$ cat config.mk
export PLATFORM = ihp-sg13g2
export DESIGN_NAME = ram_port_arbiter_flat
export DESIGN_NICKNAME = d
export VERILOG_FILES = /design/src/rtl/ram_port_arbiter_pkg.sv /design/src/rtl/ram_port_arbiter_if.sv /design/src/rtl/rr_pick2.sv /design/src/rtl/ram_port_arbiter.sv /design/src/flat_wrapper.sv
export SDC_FILE = /design/constraint.sdc
export NUM_CORES = 1
export LEC_CHECK = 0
export BUFFER_PORTS_ARGS = -buffer_cell sg13g2_buf_2
export CORE_MARGIN = 24
export CORE_UTILIZATION = 32
export DETAILED_ROUTE_END_ITERATION = 8
export PLACE_DENSITY = 0.66
export SYNTH_ARGS = -nofsm -noshare
export SYNTH_HDL_FRONTEND = slang
export SYNTH_SLANG_ARGS = --single-unit
$ cat constraint.sdc
create_clock -name clk -period 1.2 [get_ports clk]
set_input_delay 0.24 -clock clk [delete_from_list [all_inputs] [get_ports clk]]
set_output_delay 0.24 -clock clk [all_outputs]
set_load 0.02 [all_outputs]
$ cat src/rtl/ram_port_arbiter_pkg.sv
// Shared definitions for the RAM port arbiter: FSM states, owner codes and
// the size code that instruction fetches always use.
package ram_port_arbiter_pkg;

  typedef enum logic [1:0] {
    ARB_IDLE = 2'd0,
    ARB_REQ  = 2'd1,
    ARB_WAIT = 2'd2
  } arb_state_e;

  typedef enum logic {
    ARB_OWN_IFU = 1'b0,
    ARB_OWN_LSU = 1'b1
  } arb_owner_e;

  // Fetches are always full doubleword reads.
  localparam logic [2:0] ARB_SIZE_DWORD = 3'd3;

endpackage

$ cat src/rtl/ram_port_arbiter_if.sv
// Bundle of the IFU, LSU and RAM-side signals around the RAM port arbiter.
// slave: the arbiter's view; master: the surrounding requesters and memory.
interface ram_port_arbiter_if;

  logic        ifu_valid_i;
  logic [63:0] ifu_addr_i;
  logic        ifu_ready_o;
  logic [63:0] ifu_data_o;
  logic        ifu_err_o;

  logic        lsu_valid_i;
  logic        lsu_wen_i;
  logic [63:0] lsu_addr_i;
  logic [63:0] lsu_wdata_i;
  logic [2:0]  lsu_size_i;
  logic        lsu_ready_o;
  logic [63:0] lsu_data_o;
  logic        lsu_err_o;

  logic        ram_rw_cen_o;
  logic        ram_rw_wen_o;
  logic [63:0] ram_rw_addr_o;
  logic [63:0] ram_rw_wdata_o;
  logic [2:0]  ram_rw_size_o;
  logic        ram_rw_ready_i;
  logic [63:0] ram_rw_data_i;

  modport slave (
    input  ifu_valid_i, ifu_addr_i,
    output ifu_ready_o, ifu_data_o, ifu_err_o,
    input  lsu_valid_i, lsu_wen_i, lsu_addr_i, lsu_wdata_i, lsu_size_i,
    output lsu_ready_o, lsu_data_o, lsu_err_o,
    output ram_rw_cen_o, ram_rw_wen_o, ram_rw_addr_o, ram_rw_wdata_o, ram_rw_size_o,
    input  ram_rw_ready_i, ram_rw_data_i
  );

  modport master (
    output ifu_valid_i, ifu_addr_i,
    input  ifu_ready_o, ifu_data_o, ifu_err_o,
    output lsu_valid_i, lsu_wen_i, lsu_addr_i, lsu_wdata_i, lsu_size_i,
    input  lsu_ready_o, lsu_data_o, lsu_err_o,
    input  ram_rw_cen_o, ram_rw_wen_o, ram_rw_addr_o, ram_rw_wdata_o, ram_rw_size_o,
    output ram_rw_ready_i, ram_rw_data_i
  );

endinterface

$ cat src/rtl/rr_pick2.sv
// Two-way round-robin picker: a lone request wins, a conflict goes to the
// requester that was not granted last. grant is the winning index.
module rr_pick2 (
  input  logic [1:0] req,
  input  logic       last,
  output logic       grant,
  output logic       any
);

  // Pick the winner from the request pair and the previous grant.
  always_comb begin
    any   = |req;
    grant = 1'b0;
    case (req)
      2'b01:   grant = 1'b0;
      2'b10:   grant = 1'b1;
      2'b11:   grant = ~last;
      default: grant = 1'b0;
    endcase
  end

endmodule

$ cat src/rtl/ram_port_arbiter.sv
// Serialises IFU fetches and LSU loads/stores onto the single RAM port:
// latch the winner's request, drive the port for one cycle, then wait for
// the memory's ready (or a timeout) and return the result to the owner.
module ram_port_arbiter
  import ram_port_arbiter_pkg::*;
#(
  parameter int unsigned TIMEOUT = 16
) (
  input  logic            clk,
  input  logic            rst_n,
  ram_port_arbiter_if.slave bus
);

  arb_state_e  state_q, state_d;
  arb_owner_e  owner_q, last_grant_q, pick_owner;
  logic        wen_q;
  logic [63:0] addr_q;
  logic [63:0] wdata_q;
  logic [2:0]  size_q;
  logic [7:0]  cnt_q;
  logic        pick_grant, pick_any;
  logic        timeout_hit;
  logic        done;
  logic        err;
  logic [63:0] rdata;

  rr_pick2 u_pick (
    .req   ({bus.lsu_valid_i, bus.ifu_valid_i}),
    .last  (last_grant_q == ARB_OWN_LSU),
    .grant (pick_grant),
    .any   (pick_any)
  );

  assign pick_owner  = pick_grant ? ARB_OWN_LSU : ARB_OWN_IFU;
  assign timeout_hit = (cnt_q == 8'(TIMEOUT - 1));

  // FSM state register.
  always_ff @(posedge clk) begin
    if (!rst_n) state_q <= ARB_IDLE;
    else        state_q <= state_d;
  end

  // Request latch, grant history and WAIT-cycle counter.
  always_ff @(posedge clk) begin
    if (!rst_n) begin
      owner_q      <= ARB_OWN_IFU;
      last_grant_q <= ARB_OWN_IFU;
      wen_q        <= 1'b0;
      addr_q       <= '0;
      wdata_q      <= '0;
      size_q       <= '0;
      cnt_q        <= '0;
    end else begin
      case (state_q)
        ARB_IDLE: begin
          if (pick_any) begin
            owner_q      <= pick_owner;
            last_grant_q <= pick_owner;
            if (pick_owner == ARB_OWN_LSU) begin
              wen_q   <= bus.lsu_wen_i;
              addr_q  <= bus.lsu_addr_i;
              wdata_q <= bus.lsu_wdata_i;
              size_q  <= bus.lsu_size_i;
            end else begin
              wen_q   <= 1'b0;
              addr_q  <= bus.ifu_addr_i;
              wdata_q <= '0;
              size_q  <= ARB_SIZE_DWORD;
            end
          end
        end
        ARB_REQ:  cnt_q <= '0;
        ARB_WAIT: cnt_q <= cnt_q + 8'd1;
        default:  cnt_q <= '0;
      endcase
    end
  end

  // Next state, RAM port drive and completion routing to the owner.
  always_comb begin
    state_d            = state_q;
    done               = 1'b0;
    err                = 1'b0;
    rdata              = '0;
    bus.ram_rw_cen_o   = 1'b0;
    bus.ram_rw_wen_o   = 1'b0;
    bus.ram_rw_addr_o  = addr_q;
    bus.ram_rw_wdata_o = wdata_q;
    bus.ram_rw_size_o  = size_q;
    bus.ifu_ready_o    = 1'b0;
    bus.ifu_data_o     = '0;
    bus.ifu_err_o      = 1'b0;
    bus.lsu_ready_o    = 1'b0;
    bus.lsu_data_o     = '0;
    bus.lsu_err_o      = 1'b0;

    case (state_q)
      ARB_IDLE: if (pick_any) state_d = ARB_REQ;
      ARB_REQ: begin
        bus.ram_rw_cen_o = 1'b1;
        bus.ram_rw_wen_o = wen_q;
        state_d          = ARB_WAIT;
      end
      ARB_WAIT: begin
        // Memory ready wins over a timeout landing in the same cycle.
        if (bus.ram_rw_ready_i) begin
          done    = 1'b1;
          rdata   = bus.ram_rw_data_i;
          state_d = ARB_IDLE;
        end else if (timeout_hit) begin
          done    = 1'b1;
          err     = 1'b1;
          state_d = ARB_IDLE;
        end
      end
      default: state_d = ARB_IDLE;
    endcase

    if (owner_q == ARB_OWN_LSU) begin
      bus.lsu_ready_o = done;
      bus.lsu_data_o  = rdata;
      bus.lsu_err_o   = err;
    end else begin
      bus.ifu_ready_o = done;
      bus.ifu_data_o  = rdata;
      bus.ifu_err_o   = err;
    end
  end

endmodule

$ cat src/flat_wrapper.sv
// flat-port wrapper written by rule: the top's interface ports become plain ports
module ram_port_arbiter_flat import ram_port_arbiter_pkg::*;
#(
  parameter int unsigned TIMEOUT = 16
)
  (clk, rst_n, bus_ifu_valid_i, bus_ifu_addr_i, bus_ifu_ready_o, bus_ifu_data_o, bus_ifu_err_o, bus_lsu_valid_i, bus_lsu_wen_i, bus_lsu_addr_i, bus_lsu_wdata_i, bus_lsu_size_i, bus_lsu_ready_o, bus_lsu_data_o, bus_lsu_err_o, bus_ram_rw_cen_o, bus_ram_rw_wen_o, bus_ram_rw_addr_o, bus_ram_rw_wdata_o, bus_ram_rw_size_o, bus_ram_rw_ready_i, bus_ram_rw_data_i);
  ram_port_arbiter_if bus_i ();
  input  logic clk;
  input  logic rst_n;
  input wire logic [$bits(bus_i.ifu_valid_i)-1:0] bus_ifu_valid_i;
  input wire logic [$bits(bus_i.ifu_addr_i)-1:0] bus_ifu_addr_i;
  output wire logic [$bits(bus_i.ifu_ready_o)-1:0] bus_ifu_ready_o;
  output wire logic [$bits(bus_i.ifu_data_o)-1:0] bus_ifu_data_o;
  output wire logic [$bits(bus_i.ifu_err_o)-1:0] bus_ifu_err_o;
  input wire logic [$bits(bus_i.lsu_valid_i)-1:0] bus_lsu_valid_i;
  input wire logic [$bits(bus_i.lsu_wen_i)-1:0] bus_lsu_wen_i;
  input wire logic [$bits(bus_i.lsu_addr_i)-1:0] bus_lsu_addr_i;
  input wire logic [$bits(bus_i.lsu_wdata_i)-1:0] bus_lsu_wdata_i;
  input wire logic [$bits(bus_i.lsu_size_i)-1:0] bus_lsu_size_i;
  output wire logic [$bits(bus_i.lsu_ready_o)-1:0] bus_lsu_ready_o;
  output wire logic [$bits(bus_i.lsu_data_o)-1:0] bus_lsu_data_o;
  output wire logic [$bits(bus_i.lsu_err_o)-1:0] bus_lsu_err_o;
  output wire logic [$bits(bus_i.ram_rw_cen_o)-1:0] bus_ram_rw_cen_o;
  output wire logic [$bits(bus_i.ram_rw_wen_o)-1:0] bus_ram_rw_wen_o;
  output wire logic [$bits(bus_i.ram_rw_addr_o)-1:0] bus_ram_rw_addr_o;
  output wire logic [$bits(bus_i.ram_rw_wdata_o)-1:0] bus_ram_rw_wdata_o;
  output wire logic [$bits(bus_i.ram_rw_size_o)-1:0] bus_ram_rw_size_o;
  input wire logic [$bits(bus_i.ram_rw_ready_i)-1:0] bus_ram_rw_ready_i;
  input wire logic [$bits(bus_i.ram_rw_data_i)-1:0] bus_ram_rw_data_i;
  assign bus_i.ifu_valid_i = bus_ifu_valid_i;
  assign bus_i.ifu_addr_i = bus_ifu_addr_i;
  assign bus_ifu_ready_o = bus_i.ifu_ready_o;
  assign bus_ifu_data_o = bus_i.ifu_data_o;
  assign bus_ifu_err_o = bus_i.ifu_err_o;
  assign bus_i.lsu_valid_i = bus_lsu_valid_i;
  assign bus_i.lsu_wen_i = bus_lsu_wen_i;
  assign bus_i.lsu_addr_i = bus_lsu_addr_i;
  assign bus_i.lsu_wdata_i = bus_lsu_wdata_i;
  assign bus_i.lsu_size_i = bus_lsu_size_i;
  assign bus_lsu_ready_o = bus_i.lsu_ready_o;
  assign bus_lsu_data_o = bus_i.lsu_data_o;
  assign bus_lsu_err_o = bus_i.lsu_err_o;
  assign bus_ram_rw_cen_o = bus_i.ram_rw_cen_o;
  assign bus_ram_rw_wen_o = bus_i.ram_rw_wen_o;
  assign bus_ram_rw_addr_o = bus_i.ram_rw_addr_o;
  assign bus_ram_rw_wdata_o = bus_i.ram_rw_wdata_o;
  assign bus_ram_rw_size_o = bus_i.ram_rw_size_o;
  assign bus_i.ram_rw_ready_i = bus_ram_rw_ready_i;
  assign bus_i.ram_rw_data_i = bus_ram_rw_data_i;
  ram_port_arbiter #(.TIMEOUT(TIMEOUT)) u_core (.clk(clk), .rst_n(rst_n), .bus(bus_i));
endmodule
$ cat ihp-sg13g2_excerpts/config.mk
# Some lines of ihp-sg13g2/config.mk
# The design's config.mk overrides what is set with ?=.
export DONT_USE_CELLS += \
sg13g2_lgcp_1 \
sg13g2_sighold \
sg13g2_slgcp_1 \
sg13g2_dfrbp_2
export CORE_MARGIN ?= 17.5
export PLACE_DENSITY ?= 0.65
export MIN_ROUTING_LAYER    ?= Metal2
export MAX_ROUTING_LAYER    ?= Metal5
$ cat ihp-sg13g2_excerpts/tech.lef
# Some lines of ihp-sg13g2/lef/sg13g2_tech.lef
LAYER Metal2
  TYPE ROUTING ;
  DIRECTION VERTICAL ;
  PITCH 0.48 ;
  WIDTH 0.20 ;
END Metal2
LAYER Metal3
  TYPE ROUTING ;
  DIRECTION HORIZONTAL ;
  PITCH 0.42 ;
  WIDTH 0.20 ;
END Metal3
LAYER Metal4
  TYPE ROUTING ;
  DIRECTION VERTICAL ;
  PITCH 0.48 ;
  WIDTH 0.20 ;
END Metal4
LAYER Metal5
  TYPE ROUTING ;
  DIRECTION HORIZONTAL ;
  PITCH 0.42 ;
  WIDTH 0.20 ;
END Metal5
# Some lines of ihp-sg13g2/lef/sg13g2_stdcell.lef
SITE CoreSite
  CLASS CORE ;
  SIZE 0.48 BY 3.78 ;
END CoreSite
$ cat ihp-sg13g2_excerpts/setRC.tcl
# Some lines of ihp-sg13g2/setRC.tcl
# Resistance in kohm and capacitance in pF, per um of wire. Final timing uses extracted values instead.
set_layer_rc -layer Metal2 -resistance 2.53519E-03 -capacitance 1.69121E-04
set_layer_rc -layer Metal3 -resistance 1.54329E-03 -capacitance 1.82832E-04
set_layer_rc -layer Metal4 -resistance 6.31424E-04 -capacitance 1.66454E-04
set_layer_rc -layer Metal5 -resistance 6.84051E-04 -capacitance 8.57431E-05
set_wire_rc -signal -resistance 2.07259E-03 -capacitance 1.73072E-04
set_wire_rc -clock -resistance 2.48603E-03 -capacitance 1.44812E-04
$ cat ihp-sg13g2_excerpts/cells.lib
/* An excerpt, not the whole library; the values are those that the flow read. It holds, for a
   selection of cell families, the type with the most instances after synthesis of run 1. Some cells
   of the worst setup path after synthesis of run 1 are included. Some of that path's arcs have
   their delay table, with only the index points near the path's slews and loads. Further tables are
   examples, with their first few index points only. Everything else is left out. */
/* ihp-sg13g2/lib/sg13g2_stdcell_typ_1p20V_25C.lib */
library (sg13g2_stdcell_typ_1p20V_25C) {
  delay_model : table_lookup;
  capacitive_load_unit (1,pf);
  leakage_power_unit : "1pW";
  time_unit : "1ns";
  voltage_unit : "1V";
  input_threshold_pct_fall : 50;
  input_threshold_pct_rise : 50;
  nom_temperature : 25;
  nom_voltage : 1.2;
  output_threshold_pct_fall : 50;
  output_threshold_pct_rise : 50;
  slew_lower_threshold_pct_fall : 20;
  slew_lower_threshold_pct_rise : 20;
  slew_upper_threshold_pct_fall : 80;
  slew_upper_threshold_pct_rise : 80;
  operating_conditions (sg13g2_stdcell_typ_1p20V_25C) {
    process : 1;
    temperature : 25;
    voltage : 1.2;
  }
  power_lut_template (POWER_7x7ds1) {
    variable_1 : input_transition_time;
    variable_2 : total_output_net_capacitance;
  }
  lu_table_template (TIMING_DELAY_7x7ds1) {
    variable_1 : input_net_transition;
    variable_2 : total_output_net_capacitance;
  }
  power_lut_template (passive_POWER_7x1ds1) {
    variable_1 : input_transition_time;
  }
  cell (sg13g2_and2_1) {
    area : 9.072;
    cell_leakage_power : 137.61;
    pin (X) {
      direction : "output";
      function : "(A*B)";
      max_capacitance : 0.3;
      timing () {
        related_pin : "B";
        timing_sense : positive_unate;
        timing_type : combinational;
        cell_rise (TIMING_DELAY_7x7ds1) {
          index_1 ("0.0186, 0.0966");
          index_2 ("0.001, 0.0234");
          values ( \
            "0.0708644, 0.139707", \
            "0.101782, 0.171414" \
          );
        }
      }
      internal_power () {
        related_pin : "B";
        rise_power (POWER_7x7ds1) {
          index_1 ("0.0186, 0.0966");
          index_2 ("0.001, 0.0234, 0.039");
          values ( \
            "0.00794628, 0.00835555, 0.00835794", \
            "0.00769558, 0.00806195, 0.00815991" \
          );
        }
      }
    }
    pin (A) {
      direction : "input";
      capacitance : 0.00254256;
    }
    pin (B) {
      direction : "input";
      capacitance : 0.00253612;
    }
  }
  cell (sg13g2_buf_1) {
    area : 7.2576;
    pin (X) {
      direction : "output";
      function : "A";
      max_capacitance : 0.3;
      timing () {
        related_pin : "A";
        timing_sense : positive_unate;
        timing_type : combinational;
        cell_rise (TIMING_DELAY_7x7ds1) {
          index_1 ("0.0186, 0.0966, 0.174");
          index_2 ("0.001, 0.0234, 0.039");
          values ( \
            "0.0497009, 0.115315, 0.158891", \
            "0.0829743, 0.149228, 0.192875", \
            "0.103788, 0.170779, 0.214343" \
          );
        }
      }
    }
    pin (A) {
      direction : "input";
      capacitance : 0.00226339;
    }
  }
  cell (sg13g2_dfrbpq_1) {
    area : 48.9888;
    cell_leakage_power : 510.516;
    pin (Q) {
      direction : "output";
      function : "IQ";
      max_capacitance : 0.3;
    }
    pin (CLK) {
      direction : "input";
      capacitance : 0.00276968;
      internal_power () {
        rise_power (passive_POWER_7x1ds1) {
          index_1 ("0.0186, 0.0966");
          values ( \
            "0.0110468, 0.0106605" \
          );
        }
      }
    }
    pin (D) {
      direction : "input";
      capacitance : 0.00141962;
    }
    pin (RESET_B) {
      direction : "input";
      capacitance : 0.00508666;
    }
    ff (IQ,IQN) {
      clear : "RESET_B'";
      clocked_on : "CLK";
      next_state : "D";
    }
  }
  cell (sg13g2_inv_1) {
    area : 5.4432;
    cell_leakage_power : 63.0032;
    pin (Y) {
      direction : "output";
      function : "!(A)";
      max_capacitance : 0.3;
      timing () {
        related_pin : "A";
        timing_sense : negative_unate;
        timing_type : combinational;
        cell_fall (TIMING_DELAY_7x7ds1) {
          index_1 ("0.0186, 0.0966, 0.174");
          index_2 ("0.001, 0.0234");
          values ( \
            "0.0198838, 0.0721482", \
            "0.0396842, 0.11785", \
            "0.0504068, 0.151895" \
          );
        }
      }
    }
    pin (A) {
      direction : "input";
      capacitance : 0.00286745;
    }
  }
  cell (sg13g2_nor3_2) {
    area : 16.3296;
    pin (Y) {
      direction : "output";
      function : "!(A+B+C)";
      max_capacitance : 0.6;
      timing () {
        related_pin : "B";
        timing_sense : negative_unate;
        timing_type : combinational;
        cell_rise (TIMING_DELAY_7x7ds1) {
          index_1 ("0.0186, 0.0966");
          index_2 ("0.001, 0.0468");
          values ( \
            "0.0646975, 0.269395", \
            "0.0892436, 0.298488" \
          );
        }
      }
    }
    pin (A) {
      direction : "input";
      capacitance : 0.00575969;
    }
    pin (B) {
      direction : "input";
      capacitance : 0.0057518;
    }
    pin (C) {
      direction : "input";
      capacitance : 0.00557185;
    }
  }
  cell (sg13g2_o21ai_1) {
    area : 9.072;
    cell_leakage_power : 126.64;
    pin (Y) {
      direction : "output";
      function : "!((A1+A2)*B1)";
      max_capacitance : 0.3;
    }
    pin (A1) {
      direction : "input";
      capacitance : 0.00337155;
    }
    pin (A2) {
      direction : "input";
      capacitance : 0.0033406;
    }
    pin (B1) {
      direction : "input";
      capacitance : 0.00320963;
    }
  }
}
## Word level (Yosys, flattened, before mapping)

Cells that the tools add are included.
Widths: inputs -> output; s select.

| word-level totals | value |
|---|---|
| flip-flop bits (word level) | 143 |
| word-level logic and storage cells | 46 |

| operators by class | value |
|---|---|
| add/sub/neg operators | 1 |
| equality and inequality tests | 7 |
| muxes and demuxes | 26 |
| bitwise gates (word level) | 1 |
| reduce and logical (&&, ||, !) cells | 4 |

Operators by type and width:

| kind | count |
|---|---|
| $mux 64 | 6 |
| $pmux 8 s2 | 1 |
| $mux 1 | 13 |
| $add 8x1->8 const B | 1 |
| $eq 8x4->1 const B | 1 |
| $eq 2x2->1 const B | 3 |
| $mux 2 | 3 |
| $pmux 2 s3 | 1 |
| $reduce_and 2->1 | 2 |
| $mux 3 | 1 |
| $ne 3x2->1 const B | 1 |
| $eq 2x1->1 const B | 1 |
| $logic_not 2->1 | 1 |
| $ne 2x1->1 const B | 1 |
| $pmux 1 s2 | 1 |
| $reduce_or 2->1 | 1 |
| $not 1->1 | 1 |

## Longest topological paths before layout

Gate-level depths: netlist of run 1.

| logic depth | value |
|---|---|
| word-level depth | 5 |
| mapped depth | 8 |

## Cells and area by module

A second synthesis of run 1 with hierarchy kept.

| second synthesis, totals | value |
|---|---|
| cells, all modules | 902 |
| area total of the unflattened synthesis | 15,910.5 sq um |

Modules (own cells, without submodules):

| module | instances | cells an instance | area an instance (sq um) | sequential area each (sq um) |
|---|---|---|---|---|
| ram_port_arbiter | 1 | 899 | 15,886.9 | 7,005.4 |
| rr_pick2 | 1 | 3 | 23.6 | 0.0 |

## Worst setup path before layout of run 1

Ideal clock, no wire load.

| timing path | value |
|---|---|
| path kind | input -> output |
| start | in bus_ram_rw_ready_i |
| end | out bus_ifu_data_o[10] |
| arrival time | 0.842 ns |
| path slack | 0.118 ns |
| stages | 6 |
| cells stage by stage | buf_1 inv_1 nor3_2 buf_4 buf_8 and2_1 |

| between the ends | value |
|---|---|
| longest elaborated chain between the ends | 3 |

Ends and longest elaborated chain:

| item | RTL line | RTL |
|---|---|---|
| start, declared | flat_wrapper.sv:28 | `input wire logic [$bits(bus_i.ram_rw_ready_i)-1:0] bus_ram_rw_ready_i;` |
| $mux 64 | ram_port_arbiter.sv:106 | `if (bus.ram_rw_ready_i) begin` |
| $mux 64 | ram_port_arbiter.sv:97 | `case (state_q)` |
| $mux 64 | ram_port_arbiter.sv:119 | `if (owner_q == ARB_OWN_LSU) begin` |
| end, declared | flat_wrapper.sv:13 | `output wire logic [$bits(bus_i.ifu_data_o)-1:0] bus_ifu_data_o;` |

Every way passes these cells.

## Worst setup path after layout of run 1

| timing path | value |
|---|---|
| start | reg u_core.state_q[1] |
| end | out bus_lsu_data_o[43] |

| between the ends | value |
|---|---|
| longest elaborated chain between the ends | 3 |

Ends and longest elaborated chain:

| item | RTL line | RTL |
|---|---|---|
| start, declared | ram_port_arbiter.sv:14 | `arb_state_e state_q, state_d;` |
| start signal, assigned | ram_port_arbiter.sv:40 | `else state_q <= state_d;` |
| $eq 2x2->1 | ram_port_arbiter.sv:97 |  |
| $mux 64 | ram_port_arbiter.sv:97 |  |
| $mux 64 | ram_port_arbiter.sv:119 |  |
| end, declared | flat_wrapper.sv:21 | `output wire logic [$bits(bus_i.lsu_data_o)-1:0] bus_lsu_data_o;` |

Every way passes these cells.

## Cells and area after synthesis of run 1, for the excerpt's cell types

Instances and area:

| library cell | count | area (sq um) |
|---|---|---|
| and2_1 | 264 | 2,395.0 |
| dfrbpq_1 | 143 | 7,005.4 |
| o21ai_1 | 133 | 1,206.6 |
| inv_1 | 132 | 718.5 |
| buf_1 | 35 | 254.0 |
| nor3_2 | 1 | 16.3 |
| other types (27) | 345 | 4,570.5 |
| all cells | 1,053 | 16,166.3 |

## Worst setup path after synthesis of run 1, arc by arc

Ideal clock, no wire load.

| start of the path | value |
|---|---|
| path kind | input -> output |
| arrival at the input port | 0.2400 ns |

Arc by arc:

| library cell | timing arc | transitions | input slew (ns) | output load (pF) | cell delay (ns) | arrival at the output (ns) |
|---|---|---|---|---|---|---|
| buf_1 | A -> X | rise -> rise | 0.0000 | 0.0174 | 0.0896 | 0.3296 |
| inv_1 | A -> Y | rise -> fall | 0.0794 | 0.0058 | 0.0507 | 0.3803 |
| nor3_2 | B -> Y | fall -> rise | 0.0354 | 0.0039 | 0.0828 | 0.4631 |
| buf_4 | A -> X | rise -> rise | 0.0728 | 0.0626 | 0.1507 | 0.6138 |
| buf_8 | A -> X | rise -> rise | 0.0786 | 0.0259 | 0.0948 | 0.7086 |
| and2_1 | B -> X | rise -> rise | 0.0291 | 0.0200 | 0.1335 | 0.8421 |

| end of the path | value |
|---|---|
| arrival time | 0.8421 ns |
| required time | 0.9600 ns |
| path slack | 0.1179 ns |

==> impl_metrics.env, run 1 <==
export IMPL_status="finished, violations left"
export IMPL_violations="max-fanout violations, negative setup slack"
export IMPL_grt_start_max_net_pins=17
export IMPL_antenna_found_initial=0
export IMPL_area_delta_synth_final_pct=71.59
export IMPL_crit_arrival_ps=1330
export IMPL_dieArea_sq_um=74400
export IMPL_path_clk_slew_ps=30
export IMPL_ys_seq_elements=143
export IMPL_first_pass_iters=5
export IMPL_post_place_cells=1837
export IMPL_rrSetupSlack_ps=40
export IMPL_hold_path_endpoint="u_core.bus.ram_rw_addr_o[4]$_SDFFE_PN0P_"
export IMPL_finalCriticalPeriod_ps=1572
export IMPL_cts_tree="built"
export IMPL_htree_num_levels=5
export IMPL_critPathCaptureType="output pin"
export IMPL_gr_total_overflow=0
export IMPL_finalWeightedCongestion=0.6619
export IMPL_first_global_vias=10780
export IMPL_diodes=0
export IMPL_postCtsHoldBufs=0
export IMPL_hold_class="in -> reg"
export IMPL_yosysWarnings=1
export IMPL_crit_type="reg -> out"
export IMPL_final_layout_size_suffix_gt1_share_pct=42.54
export IMPL_vdd_ir_drop_worst_mv=10.31
export IMPL_worstMarginPinSlew_ps=240.4
export IMPL_route_detailed_drc=0
export IMPL_setup_viol=134
export IMPL_cts_root_buf="buf_8"
export IMPL_drt_iter0_drc=878
export IMPL_stdcell_area_sq_um=27740
export IMPL_syn_avg_cell_area_sq_um=15.35
export IMPL_finalClockSkew_ps=6.627
export IMPL_hold_depth=3
export IMPL_drv_cap=0
export IMPL_finalMaxSlewViolations=0
export IMPL_synth_top_area_cell="dfrbpq_1"
export IMPL_cellLeakagePower_nw=1650
export IMPL_yosys_top_cells_count="and2_1, dfrbpq_1, o21ai_1"
export IMPL_worst_r2r_endpoint="u_core.bus.ram_rw_addr_o[46]$_SDFFE_PN0P_"
export IMPL_final_util_pct=56.33
export IMPL_start_util_pct=32.82
export IMPL_slew_headroom_pct=90.41
export IMPL_cts_sinks=143
export IMPL_syn_area_sq_um=16170
export IMPL_ios=530
export IMPL_postRouteAntennaNets=0
export IMPL_worstReg2RegStart="u_core.state_q[1]$_SDFFE_PN0P_"
export IMPL_core_sq_um=49250
export IMPL_fmax_ghz=0.6361
export IMPL_synth_compound_area_share_pct=19.26
export IMPL_path_max_fanout=8
export IMPL_timing_hold_ws_ps=56.98
export IMPL_reg2reg_depth=8
export IMPL_drt_wl_total_microns=66780
export IMPL_cts_buffers=49
export IMPL_rows=58
export IMPL_hpwl_microns=50230
export IMPL_fin_tns_setup_ps=-41120
export IMPL_fin_ws_ps=-372.1
export IMPL_finalHoldViolCount=0
export IMPL_avgRoutedWirePerCell_microns=34.82
export IMPL_cts_buffer_depth=3
export IMPL_viasPerCell=5.652
export IMPL_rsz0062_at_grt="yes"
export IMPL_synth_xor_area_share_pct=0.3591
export IMPL_required_ps=960
export IMPL_cp_start_kind="register"
export IMPL_synth_area_leaders="dfrbpq_1, and2_1, a221oi_1, o21ai_1, nand4_1"
export IMPL_hold_path_startpoint="bus_ifu_addr_i[4]"
export IMPL_synth_simple_area_share_pct=21.98
export IMPL_dieWidth_microns=272.8
export IMPL_netlist_instances=1053
export IMPL_portBuffers=529
export IMPL_grt_pass1_wl_microns=87910
export IMPL_yosysSeqAreaShare_pct=43.33
export IMPL_synth_comb_area_leader="simple AND/OR/NAND/NOR gates"
export IMPL_yosysUniqueCellTypes=33
export IMPL_grt_usage_pct=10.65
export IMPL_vias=10840
export IMPL_final_nets=2170
export IMPL_synth_top_area_share_pct=43.33
export IMPL_powerDensity_nw_per_um2=570.4
export IMPL_synth_main_ff_cell="dfrbpq_1"
export IMPL_num_tap_cells=0
export IMPL_postPlaceCellArea_sq_um=23140
export IMPL_drv_fanout=1
export IMPL_final_cells=1918
export IMPL_synth_most_common_cell="and2_1"
export IMPL_clock_latency_ps=370
export IMPL_timing_final_crit_share_pct=131.0
export IMPL_chipHeight_microns=272.8
export IMPL_synth_mux_area_share_pct=0.3367
==> state kept, by name, indices dropped and copies added (netlist names) <==
register and cells:
u_core.bus.ram_rw_size_o 3, u_core.bus.ram_rw_addr_o 64, u_core.cnt_q 8, u_core.bus.ram_rw_wdata_o 64
u_core.state_q 2, u_core.wen_q 1, u_core.owner_q 1
==> worst max-delay path, stage by stage (launching register included) <==
cell,delay (ps)
dfrbpq_2,200
nor2b_2,130
and3_1,160
buf_8,120
buf_16,90
buf_2,80
and2_1,120
buf_8,90
==> cell families after synthesis <==
| family | count (synthesis) |
|---|---|
| other cells | 1 |
| simple gates | 377 |
| buf+inv | 259 |
| compound gates | 266 |
| mux | 3 |
| flops | 143 |
| xor+xnor | 4 |
==> final cells by class <==
cell class	instances	area (sq um)
multi-input combinational	650	6944
clock buffer	49	1504
tie	143	1038
inverter	134	736.6
timing repair buffer	784	10420
sequential	143	7014
clock inverter	15	81.65
fill	2632	21510
==> cells in the final DEF (no fill, tap or decap), types with 5 or more instances in the layout <==
cell,synthesis,layout
and2_1,264,210
buf_16,5,33
a221oi_1,128,128
nand4_1,69,69
buf_4,23,27
nor2_1,11,10
dfrbpq_2,0,5
inv_1,132,147
and2_2,0,54
dfrbpq_1,143,138
nand2_1,7,5
o21ai_1,133,133
tiehi,1,143
buf_2,44,460
buf_8,18,220
buf_1,35,93
==> metal layers <==
| metal | vias to the layer above | track usage (%) | wire length [microns] |
|---|---|---|---|
| Metal5 | - | 0.03263 | 51 |
| Metal3 | 446 | 16.84 | 29490 |
| Metal1 | 5333 | - | - |
| Metal4 | 4 | 0.6224 | 3393 |
| Metal2 | 5057 | 26.12 | 33840 |
==> timing repair <==
item                                    in CTS  in global routing
endpoints found under the setup margin     134                244
pin swaps                                   78                 48
setup buffers                                9                 15
resized for setup                          161                138
==> stage by stage <==
stage / power, W / setup WS [ps]
2_1_floorplan: 0.008533 / 117.9
3_3_place_gp: 0.009715 / -30.48
3_5_place_dp: 0.009753 / -55.34
4_1_cts: 0.01575 / -332.0
5_1_grt: 0.01643 / -463.8
6_report: 0.01582 / -372.1
==> power by group <==
group	internal (W)	total, W	switching, W
clock network	0.00399	0.00582	0.00183
logic	0.00135	0.00285	0.00150
registers	0.00699	0.00715	0.000155
==> worst max-delay path by stage <==
| stage | to | from | slack, ps |
|---|---|---|---|
| 3_5_place_dp | bus_ifu_data_o[38] | bus_ram_rw_ready_i | -60 |
| 4_1_cts | bus_ifu_data_o[39] | u_core.state_q[0]$_SDFFE_PN0P_ | -330 |
| 5_1_grt | bus_ifu_data_o[38] | u_core.state_q[0]$_SDFFE_PN0P_ | -460 |
| 3_3_place_gp | bus_ifu_data_o[0] | bus_ram_rw_ready_i | -30 |
| 2_1_floorplan | bus_ifu_data_o[10] | bus_ram_rw_ready_i | 120 |
| 6_report | bus_lsu_data_o[43] | u_core.state_q[1]$_SDFFE_PN0P_ | -370 |
No activity file was read; power rests on OpenSTA's default activity.
==> run 2, diff against run 1 <==
--- a/config.mk
+++ b/config.mk
@@ -9,6 +9,7 @@
 export CORE_MARGIN = 24
 export CORE_UTILIZATION = 32
 export DETAILED_ROUTE_END_ITERATION = 8
+export GPL_TIMING_DRIVEN = 0
 export PLACE_DENSITY = 0.66
 export SYNTH_ARGS = -nofsm -noshare
 export SYNTH_HDL_FRONTEND = slang
==> run 2 against run 1 <==
Effect of this change: the flow still finishes with violations (max-fanout violations, negative setup slack); worst setup slack worse by 94 ps; combinational power rose by 22%; clock power hardly changed; sequential share of layout area shrank 1.2 points; total power increased by 4.1%; critical path type unchanged.
==> impl_metrics.env, run 2 (synthesized netlist as in run 1, its figures left out) <==
export IMPL_finalClockSkew_ps=5.251
export IMPL_status="finished, violations left"
export IMPL_cts_tree="built"
export IMPL_first_global_vias=11290
export IMPL_postCtsHoldBufs=0
export IMPL_final_util_pct=59.08
export IMPL_crit_type="reg -> out"
export IMPL_critPathMaxStageDelay_ps=190
export IMPL_rows=58
export IMPL_drt_iter0_drc=938
export IMPL_num_tap_cells=0
export IMPL_timing_final_crit_share_pct=138.8
export IMPL_rsz0062_at_grt="yes"
export IMPL_drv_fanout=1
export IMPL_vias=11220
export IMPL_grt_start_max_net_pins=17
export IMPL_postRouteAntennaNets=0
export IMPL_powerDensity_nw_per_um2=565.8
export IMPL_fin_ws_ps=-465.7
export IMPL_area_delta_synth_final_pct=80.00
export IMPL_hpwl_microns=53290
export IMPL_cts_buffer_depth=3
export IMPL_path_max_fanout=8
export IMPL_path_clk_slew_ps=30
export IMPL_cp_start_kind="register"
export IMPL_violations="max-fanout violations, negative setup slack"
export IMPL_worstMarginPinSlew_ps=265.3
export IMPL_p_int_w=0.01281
export IMPL_fill_cells=2513
export IMPL_gr_total_overflow=0
export IMPL_layout_commonest_cell="buf_2"
export IMPL_finalWeightedCongestion=0.6544
export IMPL_crit_arrival_ps=1430
export IMPL_cellLeakagePower_nw=1606
export IMPL_core_sq_um=49250
export IMPL_stdcell_area_sq_um=29100
export IMPL_path_cells="buf_8 -> nor2b_2 -> and3_1 -> buf_8 -> buf_1 -> buf_8 -> buf_16 -> and2_1 -> buf_8"
export IMPL_p_sw_share_pct=22.17
export IMPL_crit_path_frequent_cell="buf_8"
export IMPL_htree_num_levels=5
export IMPL_grt_usage_pct=11.57
export IMPL_required_ps=960
export IMPL_p_seq_share_pct=43.3
export IMPL_diodes=0
export IMPL_power_switching_w=0.003650
export IMPL_hold_class="in -> reg"
export IMPL_finalCriticalPeriod_ps=1666
export IMPL_portBuffers=525
export IMPL_start_util_pct=32.82
export IMPL_grt_pass1_wl_microns=95070
export IMPL_antenna_found_initial=0
export IMPL_combPwrFrac_pct=21.1
export IMPL_postPlaceCellArea_sq_um=22780
export IMPL_dieWidth_microns=272.8
export IMPL_critPathCaptureType="output pin"
export IMPL_ios=530
export IMPL_vdd_ir_drop_worst_mv=10.65
export IMPL_final_nets=2199
export IMPL_dieArea_sq_um=74400
export IMPL_pre_cts_ws_ps=-779.4
export IMPL_crit_slowest_cell="dfrbpq_2"
export IMPL_chipHeight_microns=272.8
export IMPL_slew_headroom_pct=89.42
export IMPL_drt_wl_total_microns=70510
export IMPL_finalHoldViolCount=0
export IMPL_cts_root_buf="buf_8"
export IMPL_p_clk_share_pct=35.6
export IMPL_final_layout_size_suffix_gt1_share_pct=42.22
export IMPL_rrSetupSlack_ps=-200
export IMPL_clock_latency_ps=370
export IMPL_setup_viol=256
export IMPL_timing_hold_ws_ps=57.79
export IMPL_viasPerCell=5.760
export IMPL_avgRoutedWirePerCell_microns=36.21
export IMPL_wl_metal4_microns=4162
export IMPL_wl_metal2_microns=34420
export IMPL_cts_sinks=143
export IMPL_first_pass_iters=5
export IMPL_top_layer_used="Metal5"
export IMPL_layout_common_cells="buf_2, and2_1, buf_8"
export IMPL_finalMaxSlewViolations=0
export IMPL_drv_cap=0
export IMPL_cts_buffers=49
export IMPL_fmax_ghz=0.6004
export IMPL_route_detailed_drc=0
export IMPL_metal3_wirelength_microns=31750
[run 2: changes by cell type in the layout (fill, tap and decap cells not counted), sizes merged]
cell	change
buf	+29
[run 2: through the flow]
| step | cells | power [W] | TNS (ps) |
|---|---|---|---|
| 2_1_floorplan | 1195 | 0.008533 | 0 |
| 3_3_place_gp | 1720 | 0.009593 | -2547 |
| 3_5_place_dp | 1833 | 0.009742 | -120890 |
| 4_1_cts | 1937 | 0.01638 | -74400 |
| 5_1_grt | 1947 | 0.01705 | -87030 |
| 6_report | 1947 | 0.01647 | -68290 |
[run 2: area by class of cell]
class	instances	area [sq um]	share of cell area (%)
repair buffers	696	9732	33.45
flip-flops and latches	143	7018	24.12
multi-input cells	650	6953	23.89
plain buffers	117	2036	6.996
clock buffers	49	1504	5.169
tie cells	143	1038	3.567
inverters	134	736.6	2.531
clock inverters	15	81.65	0.2806
[run 2: power by group through the flow]
stage	sequential (W)	clock, W	combinational (W)
CTS	0.00712	0.00593	0.00332
global route	0.00716	0.00617	0.00371
floorplan	0.00738	0	0.00115
detailed placement	0.00718	0	0.00257
global placement	0.00716	0	0.00243
finish	0.00713	0.00585	0.00348
[run 2: layer usage]
layer	vias up	GRT usage, %
Metal5	-	0.03729
Metal1	5403	-
Metal2	5263	28.15
Metal3	529	18.40
Metal4	20	0.7387
[run 2: critical path, delay by kind of cell (launching register included)]
kind | cells | cell delay, ps
flip-flops | 1 | 190
AND/OR/NAND/NOR | 3 | 380
buffers and inverters | 6 | 500
[run 2: worst paths after layout]
check / start / to / cells after the start
worst max-delay path: u_core.state_q[1]$_SDFFE_PN0P_ / bus_lsu_data_o[9] / 9
worst min-delay path: bus_ifu_addr_i[26] / u_core.bus.ram_rw_addr_o[26]$_SDFFE_PN0P_ / 3
worst max register to register: u_core.state_q[1]$_SDFFE_PN0P_ / u_core.bus.ram_rw_addr_o[33]$_SDFFE_PN0P_ / 12
worst min register to register: u_core.bus.ram_rw_size_o[0]$_SDFFE_PN0P_ / u_core.bus.ram_rw_size_o[0]$_SDFFE_PN0P_ / 2
[run 2: timing repair]
| item | in CTS | in global routing |
|---|---|---|
| pin swaps | 151 | 30 |
| endpoints found under the setup margin | 261 | 266 |
| setup buffers | 42 | 22 |
| resized for setup | 360 | 117 |
==> run 3, diff against run 2 <==
--- a/config.mk
+++ b/config.mk
@@ -11,6 +11,7 @@
 export DETAILED_ROUTE_END_ITERATION = 8
 export GPL_TIMING_DRIVEN = 0
 export PLACE_DENSITY = 0.66
+export REMOVE_ABC_BUFFERS = 1
 export SYNTH_ARGS = -nofsm -noshare
 export SYNTH_HDL_FRONTEND = slang
 export SYNTH_SLANG_ARGS = --single-unit
==> run 3 against run 2 <==
Effect of this change: the flow still finishes with violations (max-fanout violations, negative setup slack); sequential power about the same; worst setup slack improved by 100 ps; wire length decreased by 3.5%; combinational power decreased by 21%; via count decreased by 1.4%; total power decreased by 4.4%; critical path depth decreased by 2; fmax increased by 6.4%; sequential share of layout area increased by 2.5 points; clock power about the same; register-to-register slack improved by 50 ps; clock skew increased by 1.0 ps; critical endpoint is now bus_ifu_data_o[51].
==> impl_metrics.env, run 3 (synthesized netlist as in run 1, its figures left out) <==
export IMPL_chipHeight_microns=272.8
export IMPL_area_delta_synth_final_pct=62.83
export IMPL_finalWeightedCongestion=0.6763
export IMPL_crit_arrival_ps=1330
export IMPL_critPathMaxStageDelay_ps=180
export IMPL_fin_tns_setup_ps=-47290
export IMPL_finalMaxSlewViolations=0
export IMPL_regArea_sq_um=7013
export IMPL_finalCriticalPeriod_ps=1566
export IMPL_metal3_wirelength_microns=29400
export IMPL_antenna_found_initial=0
export IMPL_cts_buffers=49
export IMPL_rrSetupSlack_ps=-150
export IMPL_status="finished, violations left"
export IMPL_start_util_pct=32.82
export IMPL_p_clk_share_pct=37.2
export IMPL_portBuffers=529
export IMPL_clock_latency_ps=370
export IMPL_violations="max-fanout violations, negative setup slack"
export IMPL_finalClockSkew_ps=6.281
export IMPL_crit_type="reg -> out"
export IMPL_dieArea_sq_um=74400
export IMPL_vias=11050
export IMPL_path_cells="nand2b_1 -> nor3_2 -> buf_2 -> buf_8 -> buf_16 -> and2_1 -> buf_8"
export IMPL_vdd_ir_drop_worst_mv=10.57
export IMPL_p_int_w=0.01222
export IMPL_timing_final_crit_share_pct=130.5
export IMPL_layout_common_cells="buf_2, and2_1, buf_8"
export IMPL_path_max_fanout=8
export IMPL_path_clk_slew_ps=30
export IMPL_drv_cap=0
export IMPL_top_layer_used="Metal5"
export IMPL_first_global_vias=10730
export IMPL_viasPerCell=5.879
export IMPL_setup_viol=246
export IMPL_cts_sinks=143
export IMPL_layout_commonest_cell="buf_2"
export IMPL_p_seq_share_pct=45.3
export IMPL_cellLeakagePower_nw=1686
export IMPL_hold_class="in -> reg"
export IMPL_drt_iter0_drc=965
export IMPL_fin_ws_ps=-366.1
export IMPL_multi_input_area_sq_um=6864
export IMPL_ios=530
export IMPL_diodes=0
export IMPL_power_switching_w=0.003513
export IMPL_final_layout_size_suffix_gt1_share_pct=39.26
export IMPL_rows=58
export IMPL_postCtsHoldBufs=0
export IMPL_grt_start_max_net_pins=17
export IMPL_num_tap_cells=0
export IMPL_crit_path_frequent_cell="buf_8"
export IMPL_postRouteAntennaNets=0
export IMPL_final_util_pct=53.45
export IMPL_critPathCaptureType="output pin"
export IMPL_htree_num_levels=5
export IMPL_wl_metal2_microns=33890
export IMPL_drv_fanout=1
export IMPL_crit_slowest_cell="dfrbpq_2"
export IMPL_route_detailed_drc=0
export IMPL_core_sq_um=49250
export IMPL_fmax_ghz=0.6385
export IMPL_dieWidth_microns=272.8
export IMPL_gr_total_overflow=0
export IMPL_required_ps=960
export IMPL_cts_root_buf="buf_8"
export IMPL_fill_cells=2763
export IMPL_wl_metal4_microns=4705
export IMPL_finalHoldViolCount=0
export IMPL_p_sw_share_pct=22.33
export IMPL_first_pass_iters=5
export IMPL_grt_pass1_wl_microns=89960
export IMPL_grt_usage_pct=10.91
export IMPL_slew_headroom_pct=91.32
export IMPL_final_nets=2132
export IMPL_cts_tree="built"
export IMPL_worstMarginPinSlew_ps=217.6
export IMPL_hpwl_microns=51940
export IMPL_combPwrFrac_pct=17.5
export IMPL_avgRoutedWirePerCell_microns=36.18
export IMPL_drt_wl_total_microns=68030
export IMPL_powerDensity_nw_per_um2=597.8
export IMPL_cts_buffer_depth=3
export IMPL_rsz0062_at_grt="yes"
export IMPL_cp_start_kind="register"
-- run 3: cell type report --
cell class                      instances  share of cell area [%]
Sequential cell                       143                   26.64
Multi-Input combinational cell        650                   26.08
Timing Repair Buffer                  746                   34.51
Clock buffer                           49                   5.714
Tie cell                              143                   3.943
Inverter                              134                   2.812
Clock inverter                         15                  0.3102
-- run 3: power by group through the flow --
stage               Clock [W]  Combinational (W)  Sequential, W
floorplan                   0           0.000846        0.00739
global placement            0            0.00216        0.00718
detailed placement          0            0.00232        0.00718
CTS                   0.00593            0.00257        0.00713
global route          0.00618            0.00297        0.00716
finish                0.00585            0.00276        0.00713
-- run 3: worst paths after layout --
path,start,endpoint,cells past startpoint
worst max-delay path,u_core.state_q[0]$_SDFFE_PN0P_,bus_ifu_data_o[51],7
worst min-delay path,bus_ifu_addr_i[19],u_core.bus.ram_rw_addr_o[19]$_SDFFE_PN0P_,3
worst max register to register,u_core.state_q[1]$_SDFFE_PN0P_,u_core.bus.ram_rw_wdata_o[21]$_SDFFE_PN0P_,11
worst min register to register,u_core.bus.ram_rw_size_o[1]$_SDFFE_PN0P_,u_core.bus.ram_rw_size_o[1]$_SDFFE_PN0P_,2
-- run 3: worst max-delay path: cells and delay by family (launching register included) --
family        cells  cell delay, ps
simple gates      3             350
flops             1             180
buf+inv           4             420
-- run 3: what timing repair did --
item,in CTS,in global routing
endpoints found under the setup margin,266,253
resized for setup,225,154
pin swaps,38,77
setup buffers,21,16
-- run 3: through the flow --
stage          instance area [sq um]  instances  setup slack (ps)  power, W  hold slack, ps
2_1_floorplan                  15560       1070             -1793  0.008235           275.5
3_3_place_gp                   20360       1599             -3743  0.009341           278.2
3_5_place_dp                   21760       1792             -1337  0.009508           279.4
4_1_cts                        24830       1867            -374.9   0.01563           28.43
5_1_grt                        26320       1880            -478.1   0.01631           18.52
6_report                       26320       1880            -366.1   0.01574           52.75
-- run 3: layer usage --
metal   vias up  GRT usage, %
Metal4        4        0.4072
Metal5        -             0
Metal1     5263             -
Metal2     5236         27.71
Metal3      550         16.70
